[src/rtl/ecc_pkg.sv]
// Shared definitions for the 16-bit data / 18-bit check codeword used by the
// block-2 decoder: widths, check-bit positions inside the syndrome, decode classes.
package ecc_pkg;

    localparam int DATA_W = 16;
    localparam int CHK_W  = 18;
    localparam int CW_W   = 34;

    // Bit positions of each check bit within in_cw[33:16] (and the syndrome)
    localparam int IDX_CA1 = 0;
    localparam int IDX_CA2 = 1;
    localparam int IDX_P1  = 2;
    localparam int IDX_D1  = 3;
    localparam int IDX_CB1 = 4;
    localparam int IDX_CB2 = 5;
    localparam int IDX_P2  = 6;
    localparam int IDX_D2  = 7;
    localparam int IDX_CC1 = 8;
    localparam int IDX_CC2 = 9;
    localparam int IDX_P3  = 10;
    localparam int IDX_D3  = 11;
    localparam int IDX_CD1 = 12;
    localparam int IDX_CD2 = 13;
    localparam int IDX_P4  = 14;
    localparam int IDX_D4  = 15;
    localparam int IDX_D5  = 16;
    localparam int IDX_D6  = 17;

    typedef logic [CHK_W-1:0]  syndrome_t;
    typedef logic [DATA_W-1:0] data_t;

    typedef enum logic [1:0] {
        DEC_CLEAN,
        DEC_CHK_ONLY,
        DEC_CORR,
        DEC_UNCORR
    } dec_class_t;

    function automatic dec_class_t classify(syndrome_t syn, data_t mask);
        int         pc;
        dec_class_t res;
        pc = $countones(syn);
        if (syn == '0) begin
            res = DEC_CLEAN;
        end else if (pc == 1) begin
            res = DEC_CHK_ONLY;
        end else if ($onehot(mask) && (pc >= 2) && (pc <= 4)) begin
            res = DEC_CORR;
        end else begin
            res = DEC_UNCORR;
        end
        return res;
    endfunction

endpackage

[src/rtl/ecc_syndrome_gen.sv]
// Combinational syndrome and single-bit flip mask for one received codeword.
module ecc_syndrome_gen
    import ecc_pkg::*;
(
    input  logic [CW_W-1:0]   cw,
    output logic [CHK_W-1:0]  syn,
    output logic [DATA_W-1:0] mask
);

    logic [DATA_W-1:0] x;
    logic [4:1]        a, b, c, d;
    logic [CHK_W-1:0]  calc;

    assign x = cw[DATA_W-1:0];
    // Group bit 4 is the lowest data bit of the nibble
    assign a = {x[0],  x[1],  x[2],  x[3]};
    assign b = {x[4],  x[5],  x[6],  x[7]};
    assign c = {x[8],  x[9],  x[10], x[11]};
    assign d = {x[12], x[13], x[14], x[15]};

    always_comb begin
        calc          = '0;
        calc[IDX_CA1] = a[2] ^ a[4];
        calc[IDX_CA2] = a[1] ^ a[3];
        calc[IDX_CB1] = b[2] ^ b[4];
        calc[IDX_CB2] = b[1] ^ b[3];
        calc[IDX_CC1] = c[2] ^ c[4];
        calc[IDX_CC2] = c[1] ^ c[3];
        calc[IDX_CD1] = d[2] ^ d[4];
        calc[IDX_CD2] = d[1] ^ d[3];
        calc[IDX_P1]  = a[1] ^ b[1] ^ c[1] ^ d[1];
        calc[IDX_P2]  = a[2] ^ b[2] ^ c[2] ^ d[2];
        calc[IDX_P3]  = a[3] ^ b[3] ^ c[3] ^ d[3];
        calc[IDX_P4]  = a[4] ^ b[4] ^ c[4] ^ d[4];
        calc[IDX_D1]  = a[1] ^ b[2] ^ c[1] ^ d[2];
        calc[IDX_D2]  = b[1] ^ a[2] ^ c[2] ^ d[1];
        calc[IDX_D3]  = a[3] ^ b[4] ^ c[3] ^ d[4];
        calc[IDX_D4]  = b[3] ^ a[4] ^ c[4] ^ d[3];
        calc[IDX_D5]  = a[2] ^ b[3] ^ c[2] ^ d[3];
        calc[IDX_D6]  = b[2] ^ a[3] ^ c[3] ^ d[2];
    end

    assign syn = cw[CW_W-1:DATA_W] ^ calc;

    // Row parity P_i picks the position, the group's odd/even column parity picks the group
    always_comb begin
        mask = '0;
        for (int i = 1; i <= 4; i++) begin
            mask[4 - i]  = syn[4*i - 2] & ((i % 2 == 1) ? syn[IDX_CA2] : syn[IDX_CA1]);
            mask[8 - i]  = syn[4*i - 2] & ((i % 2 == 1) ? syn[IDX_CB2] : syn[IDX_CB1]);
            mask[12 - i] = syn[4*i - 2] & ((i % 2 == 1) ? syn[IDX_CC2] : syn[IDX_CC1]);
            mask[16 - i] = syn[4*i - 2] & ((i % 2 == 1) ? syn[IDX_CD2] : syn[IDX_CD1]);
        end
    end

endmodule

[src/rtl/decoding_block2_pipe.sv]
// Two-stage decoder: stage 1 holds data + syndrome, stage 2 holds the corrected
// word and flags; valid/ready on both sides plus saturating error counters.
module decoding_block2_pipe
    import ecc_pkg::*;
#(
    parameter int CNT_W = 16
) (
    input  logic              clk,
    input  logic              rst_n,
    input  logic              in_valid,
    output logic              in_ready,
    input  logic [33:0]       in_cw,
    output logic              out_valid,
    input  logic              out_ready,
    output logic [15:0]       out_data,
    output logic              out_corr,
    output logic              out_uncorr,
    input  logic              cnt_clr,
    output logic [CNT_W-1:0]  corr_cnt,
    output logic [CNT_W-1:0]  uncorr_cnt
);

    logic [CHK_W-1:0]  in_syn;
    logic [DATA_W-1:0] in_mask;

    logic              s1_valid_q, s1_valid_d;
    logic [DATA_W-1:0] s1_x_q, s1_x_d;
    logic [CHK_W-1:0]  s1_syn_q, s1_syn_d;
    logic [DATA_W-1:0] s1_mask_q, s1_mask_d;
    logic              s2_valid_q, s2_valid_d;
    logic [DATA_W-1:0] out_data_q, out_data_d;
    logic              out_corr_q, out_corr_d;
    logic              out_uncorr_q, out_uncorr_d;
    logic [CNT_W-1:0]  corr_cnt_q, corr_cnt_d;
    logic [CNT_W-1:0]  uncorr_cnt_q, uncorr_cnt_d;

    logic              s1_advance;
    logic              out_fire;
    dec_class_t        s1_class;

    ecc_syndrome_gen u_syn (
        .cw   (in_cw),
        .syn  (in_syn),
        .mask (in_mask)
    );

    // Handshake: a transfer happens on any cycle where valid and ready are both high
    assign s1_advance = !s2_valid_q || out_ready;
    assign in_ready   = !s1_valid_q || s1_advance;
    assign out_fire   = s2_valid_q && out_ready;
    assign s1_class   = classify(s1_syn_q, s1_mask_q);

    always_comb begin
        s1_valid_d   = s1_valid_q;
        s1_x_d       = s1_x_q;
        s1_syn_d     = s1_syn_q;
        s1_mask_d    = s1_mask_q;
        s2_valid_d   = s2_valid_q;
        out_data_d   = out_data_q;
        out_corr_d   = out_corr_q;
        out_uncorr_d = out_uncorr_q;
        corr_cnt_d   = corr_cnt_q;
        uncorr_cnt_d = uncorr_cnt_q;

        if (in_ready) begin
            s1_valid_d = in_valid;
            if (in_valid) begin
                s1_x_d    = in_cw[DATA_W-1:0];
                s1_syn_d  = in_syn;
                s1_mask_d = in_mask;
            end
        end

        // Stage 2 only moves when its word is gone or leaving, so a stalled word stays put
        if (s1_advance) begin
            s2_valid_d = s1_valid_q;
            if (s1_valid_q) begin
                out_data_d   = (s1_class == DEC_CORR) ? (s1_x_q ^ s1_mask_q) : s1_x_q;
                out_corr_d   = (s1_class == DEC_CHK_ONLY) || (s1_class == DEC_CORR);
                out_uncorr_d = (s1_class == DEC_UNCORR);
            end
        end

        if (cnt_clr) begin
            corr_cnt_d   = '0;
            uncorr_cnt_d = '0;
        end else begin
            if (out_fire && out_corr_q && (corr_cnt_q != '1)) begin
                corr_cnt_d = corr_cnt_q + 1'b1;
            end
            if (out_fire && out_uncorr_q && (uncorr_cnt_q != '1)) begin
                uncorr_cnt_d = uncorr_cnt_q + 1'b1;
            end
        end
    end

    always_ff @(posedge clk) begin
        if (!rst_n) begin
            s1_valid_q   <= 1'b0;
            s1_x_q       <= '0;
            s1_syn_q     <= '0;
            s1_mask_q    <= '0;
            s2_valid_q   <= 1'b0;
            out_data_q   <= '0;
            out_corr_q   <= 1'b0;
            out_uncorr_q <= 1'b0;
            corr_cnt_q   <= '0;
            uncorr_cnt_q <= '0;
        end else begin
            s1_valid_q   <= s1_valid_d;
            s1_x_q       <= s1_x_d;
            s1_syn_q     <= s1_syn_d;
            s1_mask_q    <= s1_mask_d;
            s2_valid_q   <= s2_valid_d;
            out_data_q   <= out_data_d;
            out_corr_q   <= out_corr_d;
            out_uncorr_q <= out_uncorr_d;
            corr_cnt_q   <= corr_cnt_d;
            uncorr_cnt_q <= uncorr_cnt_d;
        end
    end

    assign out_valid  = s2_valid_q;
    assign out_data   = out_data_q;
    assign out_corr   = out_corr_q;
    assign out_uncorr = out_uncorr_q;
    assign corr_cnt   = corr_cnt_q;
    assign uncorr_cnt = uncorr_cnt_q;

endmodule

[config.mk]
export PLATFORM = asap7
export DESIGN_NAME = decoding_block2_pipe
export DESIGN_NICKNAME = d
export VERILOG_FILES = /design/src/rtl/ecc_pkg.sv /design/src/rtl/ecc_syndrome_gen.sv /design/src/rtl/decoding_block2_pipe.sv
export SDC_FILE = /design/constraint.sdc
export NUM_CORES = 1
export LEC_CHECK = 0
export ABC_CLOCK_PERIOD_IN_PS = 680
export BUFFER_PORTS_ARGS = -buffer_cell BUFx2_ASAP7_75t_R
export CAP_MARGIN = 5
export CORE_MARGIN = 1
export CORE_UTILIZATION = 53
export CORNER = TC
export DETAILED_ROUTE_END_ITERATION = 6
export PLACE_DENSITY = 0.86
export REMOVE_ABC_BUFFERS = 1
export SYNTH_ARGS = -nofsm -noshare
export SYNTH_HDL_FRONTEND = slang
export SYNTH_SLANG_ARGS = --single-unit
[constraint.sdc]
# times in ps, capacitances in fF
create_clock -name clk -period 680 [get_ports clk]
set_input_delay 34 -clock clk [delete_from_list [all_inputs] [get_ports clk]]
set_output_delay 34 -clock clk [all_outputs]
set_load 2 [all_outputs]
# Yosys cells after proc, flatten, opt, wreduce, memory -nomap -nowiden
# Cells that the tools add are included.
totals:
  regBits: 102
  inputBits: 39
  out_inout_bits: 52
  word_cells: 130
op_classes:
  n_addsub: 34
  n_lt_le_gt_ge: 2
  n_eq_ne: 7
  mux: 4
  n_bitwise: 57
  n_reduce_logical: 16
ops:
  columns: ["operator", "n"]
  rows:
  - ["1-bit XOR", 38]
  - ["1-bit by 1-bit adder with 2-bit output", 17]
  - ["16-bit by 1-bit adder with 16-bit output (second input constant)", 2]
  - ["16-bit inequality test (second input constant)", 2]
  - ["2-bit by 2-bit adder with 3-bit output", 8]
  - ["18-bit logical NOT", 1]
  - ["18-bit XOR", 1]
  - ["3-bit by 3-bit adder with 4-bit output", 4]
  - ["1-bit bitwise AND", 16]
  - ["16-bit two-way mux", 1]
  - ["16-bit XOR", 1]
  - ["4-bit by 4-bit adder with 5-bit output", 2]
  - ["1-bit logical AND", 7]
  - ["5-bit by 2-bit adder with 6-bit output", 1]
  - ["6-bit by 1-bit == test with 1-bit output (second input constant)", 1]
  - ["6-bit by 2-bit >= comparator with 1-bit output (second input constant)", 1]
  - ["6-bit by 3-bit less-or-equal comparator with 1-bit output (second input constant)", 1]
  - ["5-bit by 1-bit == test with 1-bit output (second input constant)", 1]
  - ["2-bit == test (second input constant)", 2]
  - ["2-bit two-way mux", 2]
  - ["2-bit AND reduction", 2]
  - ["1-bit logical OR", 3]
  - ["2-bit by 1-bit == test with 1-bit output (second input constant)", 1]
  - ["1-bit logical NOT", 2]
  - ["3 further kinds", 3]

# Longest topological paths before layout
# Gate-level depths: netlist (run 1).
logic_depth:
  word_depth: 13
  ltp_mapped: 16
  ltp_nobuf: 15

# By module
# From an unflattened synthesis (run 1), not the netlist that was laid out.
hier_totals:
  hier_cells: 708
  area_unflattened_um2: 89.128
modules_own_cells:
  columns: ["mod", "n_inst", "cells_each", "area_each_um2", "seq_area_each_um2"]
  rows:
  - ["decoding_block2_pipe", 1, 648, 80.015, 29.743]
  - ["ecc_syndrome_gen", 1, 60, 9.112, 0.000]

# Least setup slack after synthesis (run 1)
# OpenSTA, ideal clock, no wires.
synth_path:
  kind: "reg2reg"
  startpoint: "register s1_syn_q[7]"
  endpoint: "register out_data_q[0], in the netlist out_data[0]"
  setup_time_ps: 19.2
  t_arrival_ps: 758.8
  required_ps: 660.8
  path_slack_ps: -98.0
  path_stages_with_launch: 17
  path_buffers: 1
  period_less_slack_ps: 778.0
  cell_sequence: "DFFHQNx1 FAx1 INVx1 FAx1 INVx1 FAx1 FAx1 FAx1 NAND2x1 FAx1 XOR2x2 XNOR2x2 XNOR2x1 AOI221x1 NAND2x2 BUFx6f AO211x2"
synth_between:
  elab_chain_len: 13
  word_cells_on_any_way: 16
  classes_between: "5 x add/sub; 2 x order compare; 2 x eq/ne; 4 x mux; 3 x reduce/logical"
synth_rtl:
  columns: ["element", "line", "text"]
  rows:
  - ["from (decl)", "decoding_block2_pipe.sv:28", "logic [CHK_W-1:0] s1_syn_q, s1_syn_d;"]
  - ["from (signal assigned)", "decoding_block2_pipe.sv:112", "s1_syn_q <= s1_syn_d;"]
  - ["1-bit by 1-bit adder with 2-bit output (not written as such)", "ecc_pkg.sv:42", "pc = $countones(syn);"]
  - ["2-bit by 2-bit adder with 3-bit output (not written as such)", "ecc_pkg.sv:42", null]
  - ["3-bit by 3-bit adder with 4-bit output (not written as such)", "ecc_pkg.sv:42", null]
  - ["4-bit by 4-bit adder with 5-bit output (not written as such)", "ecc_pkg.sv:42", null]
  - ["5-bit by 2-bit adder with 6-bit output (not written as such)", "ecc_pkg.sv:42", null]
  - ["6-bit by 2-bit >= comparator with 1-bit output", "ecc_pkg.sv:47", "end else if ($onehot(mask) && (pc >= 2) && (pc <= 4)) begin"]
  - ["1-bit logical AND (2 in series)", "ecc_pkg.sv:47", null]
  - ["1-bit two-way mux", "ecc_pkg.sv:47", null]
  - ["2-bit two-way mux", "ecc_pkg.sv:45", "end else if (pc == 1) begin"]
  - ["2-bit two-way mux *", "ecc_pkg.sv:43", "if (syn == '0) begin"]
  - ["2-bit == test *", "decoding_block2_pipe.sv:78", "out_data_d = (s1_class == DEC_CORR) ? (s1_x_q ^ s1_mask_q) : s1_x_q;"]
  - ["16-bit two-way mux *", "decoding_block2_pipe.sv:78", null]
  - ["to (signal assigned)", "decoding_block2_pipe.sv:115", "out_data_q <= out_data_d;"]
  - ["to (decl)", "decoding_block2_pipe.sv:31", "logic [DATA_W-1:0] out_data_q, out_data_d;"]
# Mark *: on every way between the ends. The rest lies on a longest branch, timed or not.
# A chain may end at the register's enable or synchronous reset.

# Worst setup path in the final report (run 1)
layout_path:
  startpoint: "register s1_syn_q[1]"
  endpoint: "register out_data_q[2], in the netlist out_data[2]"
# Same word-level chain as after synthesis.

==> flow_summary.json, run 1 <==
{
  "vias_per_cell": 7.001,
  "tightest_slew_ps": 216.0,
  "cp_slowest_stage_delay_ps": 74,
  "power_leakage_nw": 89.13,
  "grt_pass1_vias": 5862,
  "grt_busiest_layer": "M2",
  "place_ws_ps": -54.02,
  "violations": "negative setup slack",
  "power.switching_uw": 281.4,
  "start_util_pct": 54.38,
  "cts_made_buffers": 9,
  "n_antenna_cell": 0,
  "drive_gt1_share_pct": 39.33,
  "final_cells": 900,
  "status": "finished with violations",
  "power_uw": 728.5,
  "m3_usage_pct": 18.55,
  "placed_cell_area_um2": 96.99,
  "fill_cells": 840,
  "finalSetupTns_ps": -928.5,
  "crit_type": "flop to flop",
  "hold_ws_ps": 5.896,
  "power_density_nw_per_um2": 7189,
  "clkLatencyLatePin_ps": 67,
  "tritoncts": "done",
  "nNetsFinal": 858,
  "grtUsagem2_pct": 20.00,
  "m4_usage_pct": 1.992,
  "worst_path_max_delay_cell": "FAx1",
  "netlist_top_cells_area": "DFFHQNx1, XNOR2x2, AND3x1",
  "finalWorstSetupSlack_ps": -53.66,
  "synth_area_per_cell_um2": 0.1280,
  "ys_warn_count": 1,
  "pwr-share-seq_pct": 28.4,
  "clkPwrFrac_pct": 15.4,
  "ys_ff_latch": 102,
  "drc": 0,
  "rsz0062_at_grt": "yes",
  "dp.cells": 857,
  "yosys.area.top_type": "DFFHQNx1",
  "crit_arrival_ps": 789,
  "critical_path.endpoint_type": "flop",
  "grt_first_pass_wirelength_mm": 2.674,
  "vias": 6301,
  "clock.fmax_ghz": 1.363,
  "clock-sinks": 102,
  "min_period_over_period_pct": 107.9,
  "setup_viol": 18,
  "finalWirelength_mm": 1.689,
  "required_ps": 736,
  "core_area_um2": 163.8,
  "relSlewSlack_pct": 32.49,
  "synth_top_area_share_pct": 33.40,
  "clk_pin_slew_ps": 30,
  "finalHoldViolCount": 0,
  "grt.total_usage_pct": 9.073,
  "layout_commonest_cell": "INVx1",
  "post_synth_num_cell_types": 34,
  "die-area_um2": 223.9,
  "syn-instance-count": 696,
  "skew_ps": 4.615,
  "p_comb_share_pct": 56.2,
  "dr.pass1.iters": 4,
  "wl_per_cell_um": 1.877,
  "synth_area_um2": 89.06,
  "mostFrequentLayoutCells": "INVx1, BUFx2, DFFHQNx1",
  "placement_rows": 47,
  "place_congestion": 0.5632,
  "drv_slew": 0,
  "clk_root_buffer_cell": "BUFx4",
  "final_antenna_net_count": 0,
  "drt_iter0_drc": 158,
  "final_core_util_pct": 61.87,
  "drv_cap": 0,
  "ys_seq_area_share_pct": 33.40,
  "io_pins": 91,
  "die_x_um": 14.96,
  "critPathLaunchType": "flop",
  "clockBufferDepth": 2,
  "design_area_um2": 101.3,
  "hp-class": "input pin to flop",
  "dpl.hpwl_mm": 1.229,
  "p_sw_share_pct": 38.63,
  "crit_top_cell": "FAx1",
  "vdd_drop_max_uv": 3130,
  "fin_crit_ps": 733.7,
  "area_growth_syn_to_layout_pct": 13.78,
  "port_buffers": 90,
  "p_int_uw": 447.0,
  "htreeDepth": 3,
  "crit_chain": "INVx1, FAx1, FAx1, INVx1, FAx1, FAx1, FAx1, NAND2x1, FAx1, XOR2x2, XNOR2x2, XNOR2x1, AOI221x1, BUFx3, NAND2x2, BUFx4f, AO211x2",
  "overflow": 0,
  "grt_max_degree": 63,
  "die-height_um": 14.96,
  "critPathMaxFanout": 5
}
==> routing by layer <==
| layer | routed length (um) | part of all wire, % |
|---|---|---|
| M2 | 596 | 35 |
| M3 | 842 | 50 |
| M4 | 168 | 9.9 |
| M5 | 81 | 4.8 |
| M6 | 0 | 0 |
| M7 | 0 | 0 |
==> critical path: cells and delay by family (launching register included) <==
family | cells | cell delay [ps]
XOR/XNOR | 3 | 98
AND/OR/NAND/NOR | 2 | 46
adder cells (fa/ha/maj) | 6 | 370
flip-flops | 1 | 58
AO/OA/AOI/OAI | 2 | 55
buffers and inverters | 4 | 94
==> final timing paths <==
kind	end	cells past startpoint	slack [ps]	startpoint
min	out_valid	3	6	out_ready
max	out_data[2]	17	-54	s1_syn_q[1]
min reg2reg	out_uncorr	1	67	out_uncorr
max reg2reg	out_data[2]	17	-54	s1_syn_q[1]
==> power by group through the flow <==
stage	registers, mW	clock network (mW)	logic [mW]
after floorplan	0.213	0	0.256
after global placement	0.214	0	0.354
after detailed placement	0.215	0	0.358
after CTS	0.207	0.112	0.395
after global routing	0.207	0.117	0.424
final	0.207	0.112	0.410
==> registers in the layout, indices dropped and copies added, names as in the netlist <==
register / flops
s1_syn_q: 18
out_valid: 1
out_uncorr: 1
s1_x_q: 16
corr_cnt: 16
uncorr_cnt: 16
out_corr: 1
s1_mask_q: 16
out_data: 16
s1_valid_q: 1
==> synthesized netlist by cell type (all sizes together) <==
| library cell | instances |
|---|---|
| AND2 | 28 |
| AND3 | 82 |
| AND4 | 16 |
| AND5 | 2 |
| AO21 | 39 |
| AO211 | 16 |
| AO31 | 1 |
| AOI211 | 2 |
| AOI221 | 1 |
| BUF | 36 |
| DFFHQN | 102 |
| FA | 18 |
| INV | 121 |
| MAJ | 1 |
| NAND2 | 34 |
| NOR2 | 17 |
| NOR3 | 1 |
| OA21 | 14 |
| OA211 | 36 |
| OA221 | 1 |
| OA31 | 1 |
| OAI21 | 11 |
| OAI22 | 16 |
| OR2 | 6 |
| OR3 | 17 |
| OR4 | 11 |
| OR5 | 2 |
| XNOR2 | 57 |
| XOR2 | 7 |
==> layout make-up <==
| class | instances | area [um^2] | area share, % |
|---|---|---|---|
| timing repair buffer | 130 | 10.19 | 10.06 |
| inverter | 121 | 5.336 | 5.266 |
| tap | 94 | 2.741 | 2.705 |
| clock inverter | 3 | 0.2624 | 0.2590 |
| multi-input combinational | 437 | 51.31 | 50.63 |
| clock buffer | 13 | 1.750 | 1.727 |
| sequential | 102 | 29.74 | 29.35 |
==> repair_timing <==
item | CTS | global route
hold endpoints to repair | 4 | 14
cloned | 2 | 1
pin swaps | 12 | 4
hold buffers | 4 | 13
setup buffers | 5 | 2
setup endpoints to repair | 18 | 18
gates resized for setup | 7 | 3
==> cells by family after synthesis <==
family	Yosys count	synth area share (%)
and+or+nand+nor	216	21.94
AOI/OAI and AO/OA	138	19.79
buffers and inverters	157	9.054
DFF	102	33.40
adders and majority gates	19	4.273
xor gates and xnor gates	64	11.54
Note: power is estimated with default switching activity, not from simulation.
==> run 2, diff against run 1 <==
--- a/config.mk
+++ b/config.mk
@@ -5,6 +5,7 @@
 export SDC_FILE = /design/constraint.sdc
 export NUM_CORES = 1
 export LEC_CHECK = 0
+export ABC_AREA = 1
 export ABC_CLOCK_PERIOD_IN_PS = 680
 export BUFFER_PORTS_ARGS = -buffer_cell BUFx2_ASAP7_75t_R
 export CAP_MARGIN = 5
@@ -12,7 +13,7 @@
 export CORE_UTILIZATION = 53
 export CORNER = TC
 export DETAILED_ROUTE_END_ITERATION = 6
-export PLACE_DENSITY = 0.86
+export PLACE_DENSITY = 0.85
 export REMOVE_ABC_BUFFERS = 1
 export SYNTH_ARGS = -nofsm -noshare
 export SYNTH_HDL_FRONTEND = slang
==> run 2 against run 1 <==
Net effect:
- the flow still finishes with violations (negative setup slack)
- routed wire length fell by 0.24%
- largest power group unchanged
- non-clock buffer count fell by 10
- combinational power rose by 3%
- highest routed layer unchanged
- largest cell class unchanged
==> flow_summary.json, run 2 <==
{
  "wl_per_cell_um": 1.846,
  "critPathLaunchType": "flop",
  "synth_xor_area_share_pct": 12.79,
  "clockBufferDepth": 2,
  "grt_first_pass_wirelength_mm": 2.717,
  "clkLatencyLatePin_ps": 68,
  "grt.total_usage_pct": 9.116,
  "fin_crit_ps": 700.4,
  "required_ps": 733,
  "drive_gt1_share_pct": 37.21,
  "crit_path_start": "s1_syn_q[0]",
  "drv_slew": 0,
  "placement_rows": 48,
  "netlist_top_cells_area": "DFFHQNx1, XOR2x2, AOI21x1",
  "yosys.area_share.simple_pct": 18.81,
  "yosys.area.top_type": "DFFHQNx1",
  "relSlewSlack_pct": 25.20,
  "synthTopCellsByCount": "INVx1, DFFHQNx1, AOI21x1",
  "area_growth_syn_to_layout_pct": 13.42,
  "yosysMostFrequentCell": "INVx1",
  "clk_pin_slew_ps": 32,
  "grt_max_degree": 49,
  "power_leakage_nw": 86.61,
  "largest_register": "s1_syn_q",
  "post_synth_num_cell_types": 35,
  "hp-class": "input pin to flop",
  "cts_made_buffers": 9,
  "ys.flop_type": "DFFHQNx1",
  "dr.pass1.iters": 4,
  "m4WireLength_um": 171,
  "synth_area_um2": 91.80,
  "final_core_util_pct": 61.22,
  "final_antenna_net_count": 0,
  "min_period_over_period_pct": 103.0,
  "finalHoldViolCount": 0,
  "nNetsFinal": 869,
  "clock-sinks": 102,
  "synth_top_area_share_pct": 32.40,
  "die-height_um": 15.16,
  "status": "finished with violations",
  "dpl.hpwl_mm": 1.255,
  "n_antenna_cell": 0,
  "place_congestion": 0.5678,
  "drc": 0,
  "core_area_um2": 170.1,
  "m3_usage_pct": 18.61,
  "skew_ps": 5.585,
  "port_buffers": 90,
  "m4_usage_pct": 3.381,
  "finalWirelength_mm": 1.685,
  "io_pins": 91,
  "critical_path.endpoint_type": "flop",
  "reg2regPathDepth": 16,
  "tritoncts": "done",
  "violations": "negative setup slack",
  "die_x_um": 15.16,
  "tightest_slew_ps": 239.4,
  "async_reset_ff_share_pct": 0,
  "rsz0062_at_grt": "yes",
  "synth_comb_area_leader": "compound AO/OA/AOI/OAI gates",
  "syn-instance-count": 711,
  "place_ws_ps": -53.82,
  "final_cells": 913,
  "drt_iter0_drc": 134,
  "synth_compound_area_share_pct": 23.00,
  "largest_reg_flops": 18,
  "grtUsagem2_pct": 20.41,
  "layout_commonest_cell": "INVx1",
  "clk_root_buffer_cell": "BUFx4",
  "worstHoldStart": "in_valid",
  "finalWorstSetupSlack_ps": -20.42,
  "grt_busiest_layer": "M2",
  "mostFrequentLayoutCells": "INVx1, DFFHQNx1, BUFx2",
  "worstReg2RegStart": "s1_syn_q[0]",
  "ys_seq_area_share_pct": 32.40,
  "vias_per_cell": 6.561,
  "start_util_pct": 53.98,
  "synth_area_per_cell_um2": 0.1291,
  "grt_pass1_vias": 5676,
  "htreeDepth": 3,
  "ys_ff_latch": 102,
  "dp.cells": 882,
  "die-area_um2": 229.8,
  "clock.fmax_ghz": 1.428,
  "ys_warn_count": 1,
  "crit_type": "flop to flop",
  "setup_viol": 18,
  "synthAdderAreaFrac_pct": 4.003,
  "vdd_drop_max_uv": 5157,
  "hold_path_depth": 3,
  "crit_arrival_ps": 754,
  "vias": 5990,
  "wl_m2_um": 620,
  "power_density_nw_per_um2": 7159,
  "critPathMaxFanout": 8,
  "overflow": 0,
  "dr_wl_m3_um": 855,
  "drv_cap": 0
}
## run 2: cell types whose count changed in the layout (fill, tap and decap cells not counted), sizes merged, moves of 16 or more
cell / change
AOI21: +65
NOR2: +35
XNOR2: -40
AO21: +24
OAI22: -16
AO211: -16
AND3: -68
NOR3: +18
XOR2: +49
OA211: -16
## run 2: logic make-up after synthesis
logic type                 Yosys count
AOI/OAI and AO/OA                  199
adders and majority gates           18
buffers and inverters              151
DFF                                102
and+or+nand+nor                    168
xor gates and xnor gates            73
## run 2: worst max-delay path, cell delays in order (launching register included)
cell and delay, ps:
DFFHQNx1 58, INVx2 15, FAx1 67, FAx1 65
INVx1 21, FAx1 67, FAx1 75, FAx1 53
BUFx3 29, NAND2x2 13, FAx1 53, BUFx3 28
NOR2x1 10, OAI21x1 44, NOR2x2 41, AO21x1 33
AOI21x1 11
## run 2: final cells by class
| type | instances | area, um^2 |
|---|---|---|
| clock buffer | 13 | 1.968 |
| tap | 96 | 2.799 |
| multi-input combinational | 460 | 54.60 |
| clock inverter | 3 | 0.2187 |
| fill | 840 | 65.95 |
| sequential | 102 | 29.74 |
| timing repair buffer | 120 | 9.433 |
| inverter | 119 | 5.351 |
## run 2: through the flow
stage	setup TNS, ps	hold slack, ps	total power [mW]	instance area (um^2)
after global routing	-863.7	1.296	0.7676	104.1
final	-304.0	3.631	0.7454	104.1
after global placement	-348.6	52.64	0.5702	99.86
after floorplan	-1698	36.56	0.4779	88.82
after detailed placement	-909.2	53.19	0.5746	99.86
after CTS	-321.4	0.09463	0.7213	103.0
## run 2: where the power goes
| group | switching, mW | internal, mW |
|---|---|---|
| Combinational | 0.246 | 0.175 |
| Clock | 0.0610 | 0.0588 |
| Sequential | 0.0119 | 0.193 |
## run 2: layer usage
| metal | vias up | share of wire [%] |
|---|---|---|
| M1 | 2423 | - |
| M2 | 3234 | 37 |
| M3 | 295 | 51 |
| M4 | 38 | 10 |
| M5 | 0 | 2.2 |
| M6 | 0 | 0 |
| M7 | - | 0 |
## run 2: what timing repair did
item | in CTS | in global routing
endpoints found under the setup margin | 18 | 18
hold buffers | 1 | 4
gates resized for setup | 7 | 5
cloned | 3 | 0
hold endpoints to repair | 1 | 4
pin swaps | 26 | 5
setup buffers | 5 | 2
## run 2: path summary, 6_finish.rpt
check        slack (ps)        endpoint
max                 -20    out_data[10]
min                   4      s1_valid_q
max reg2reg         -20    out_data[10]
min reg2reg          52  uncorr_cnt[14]
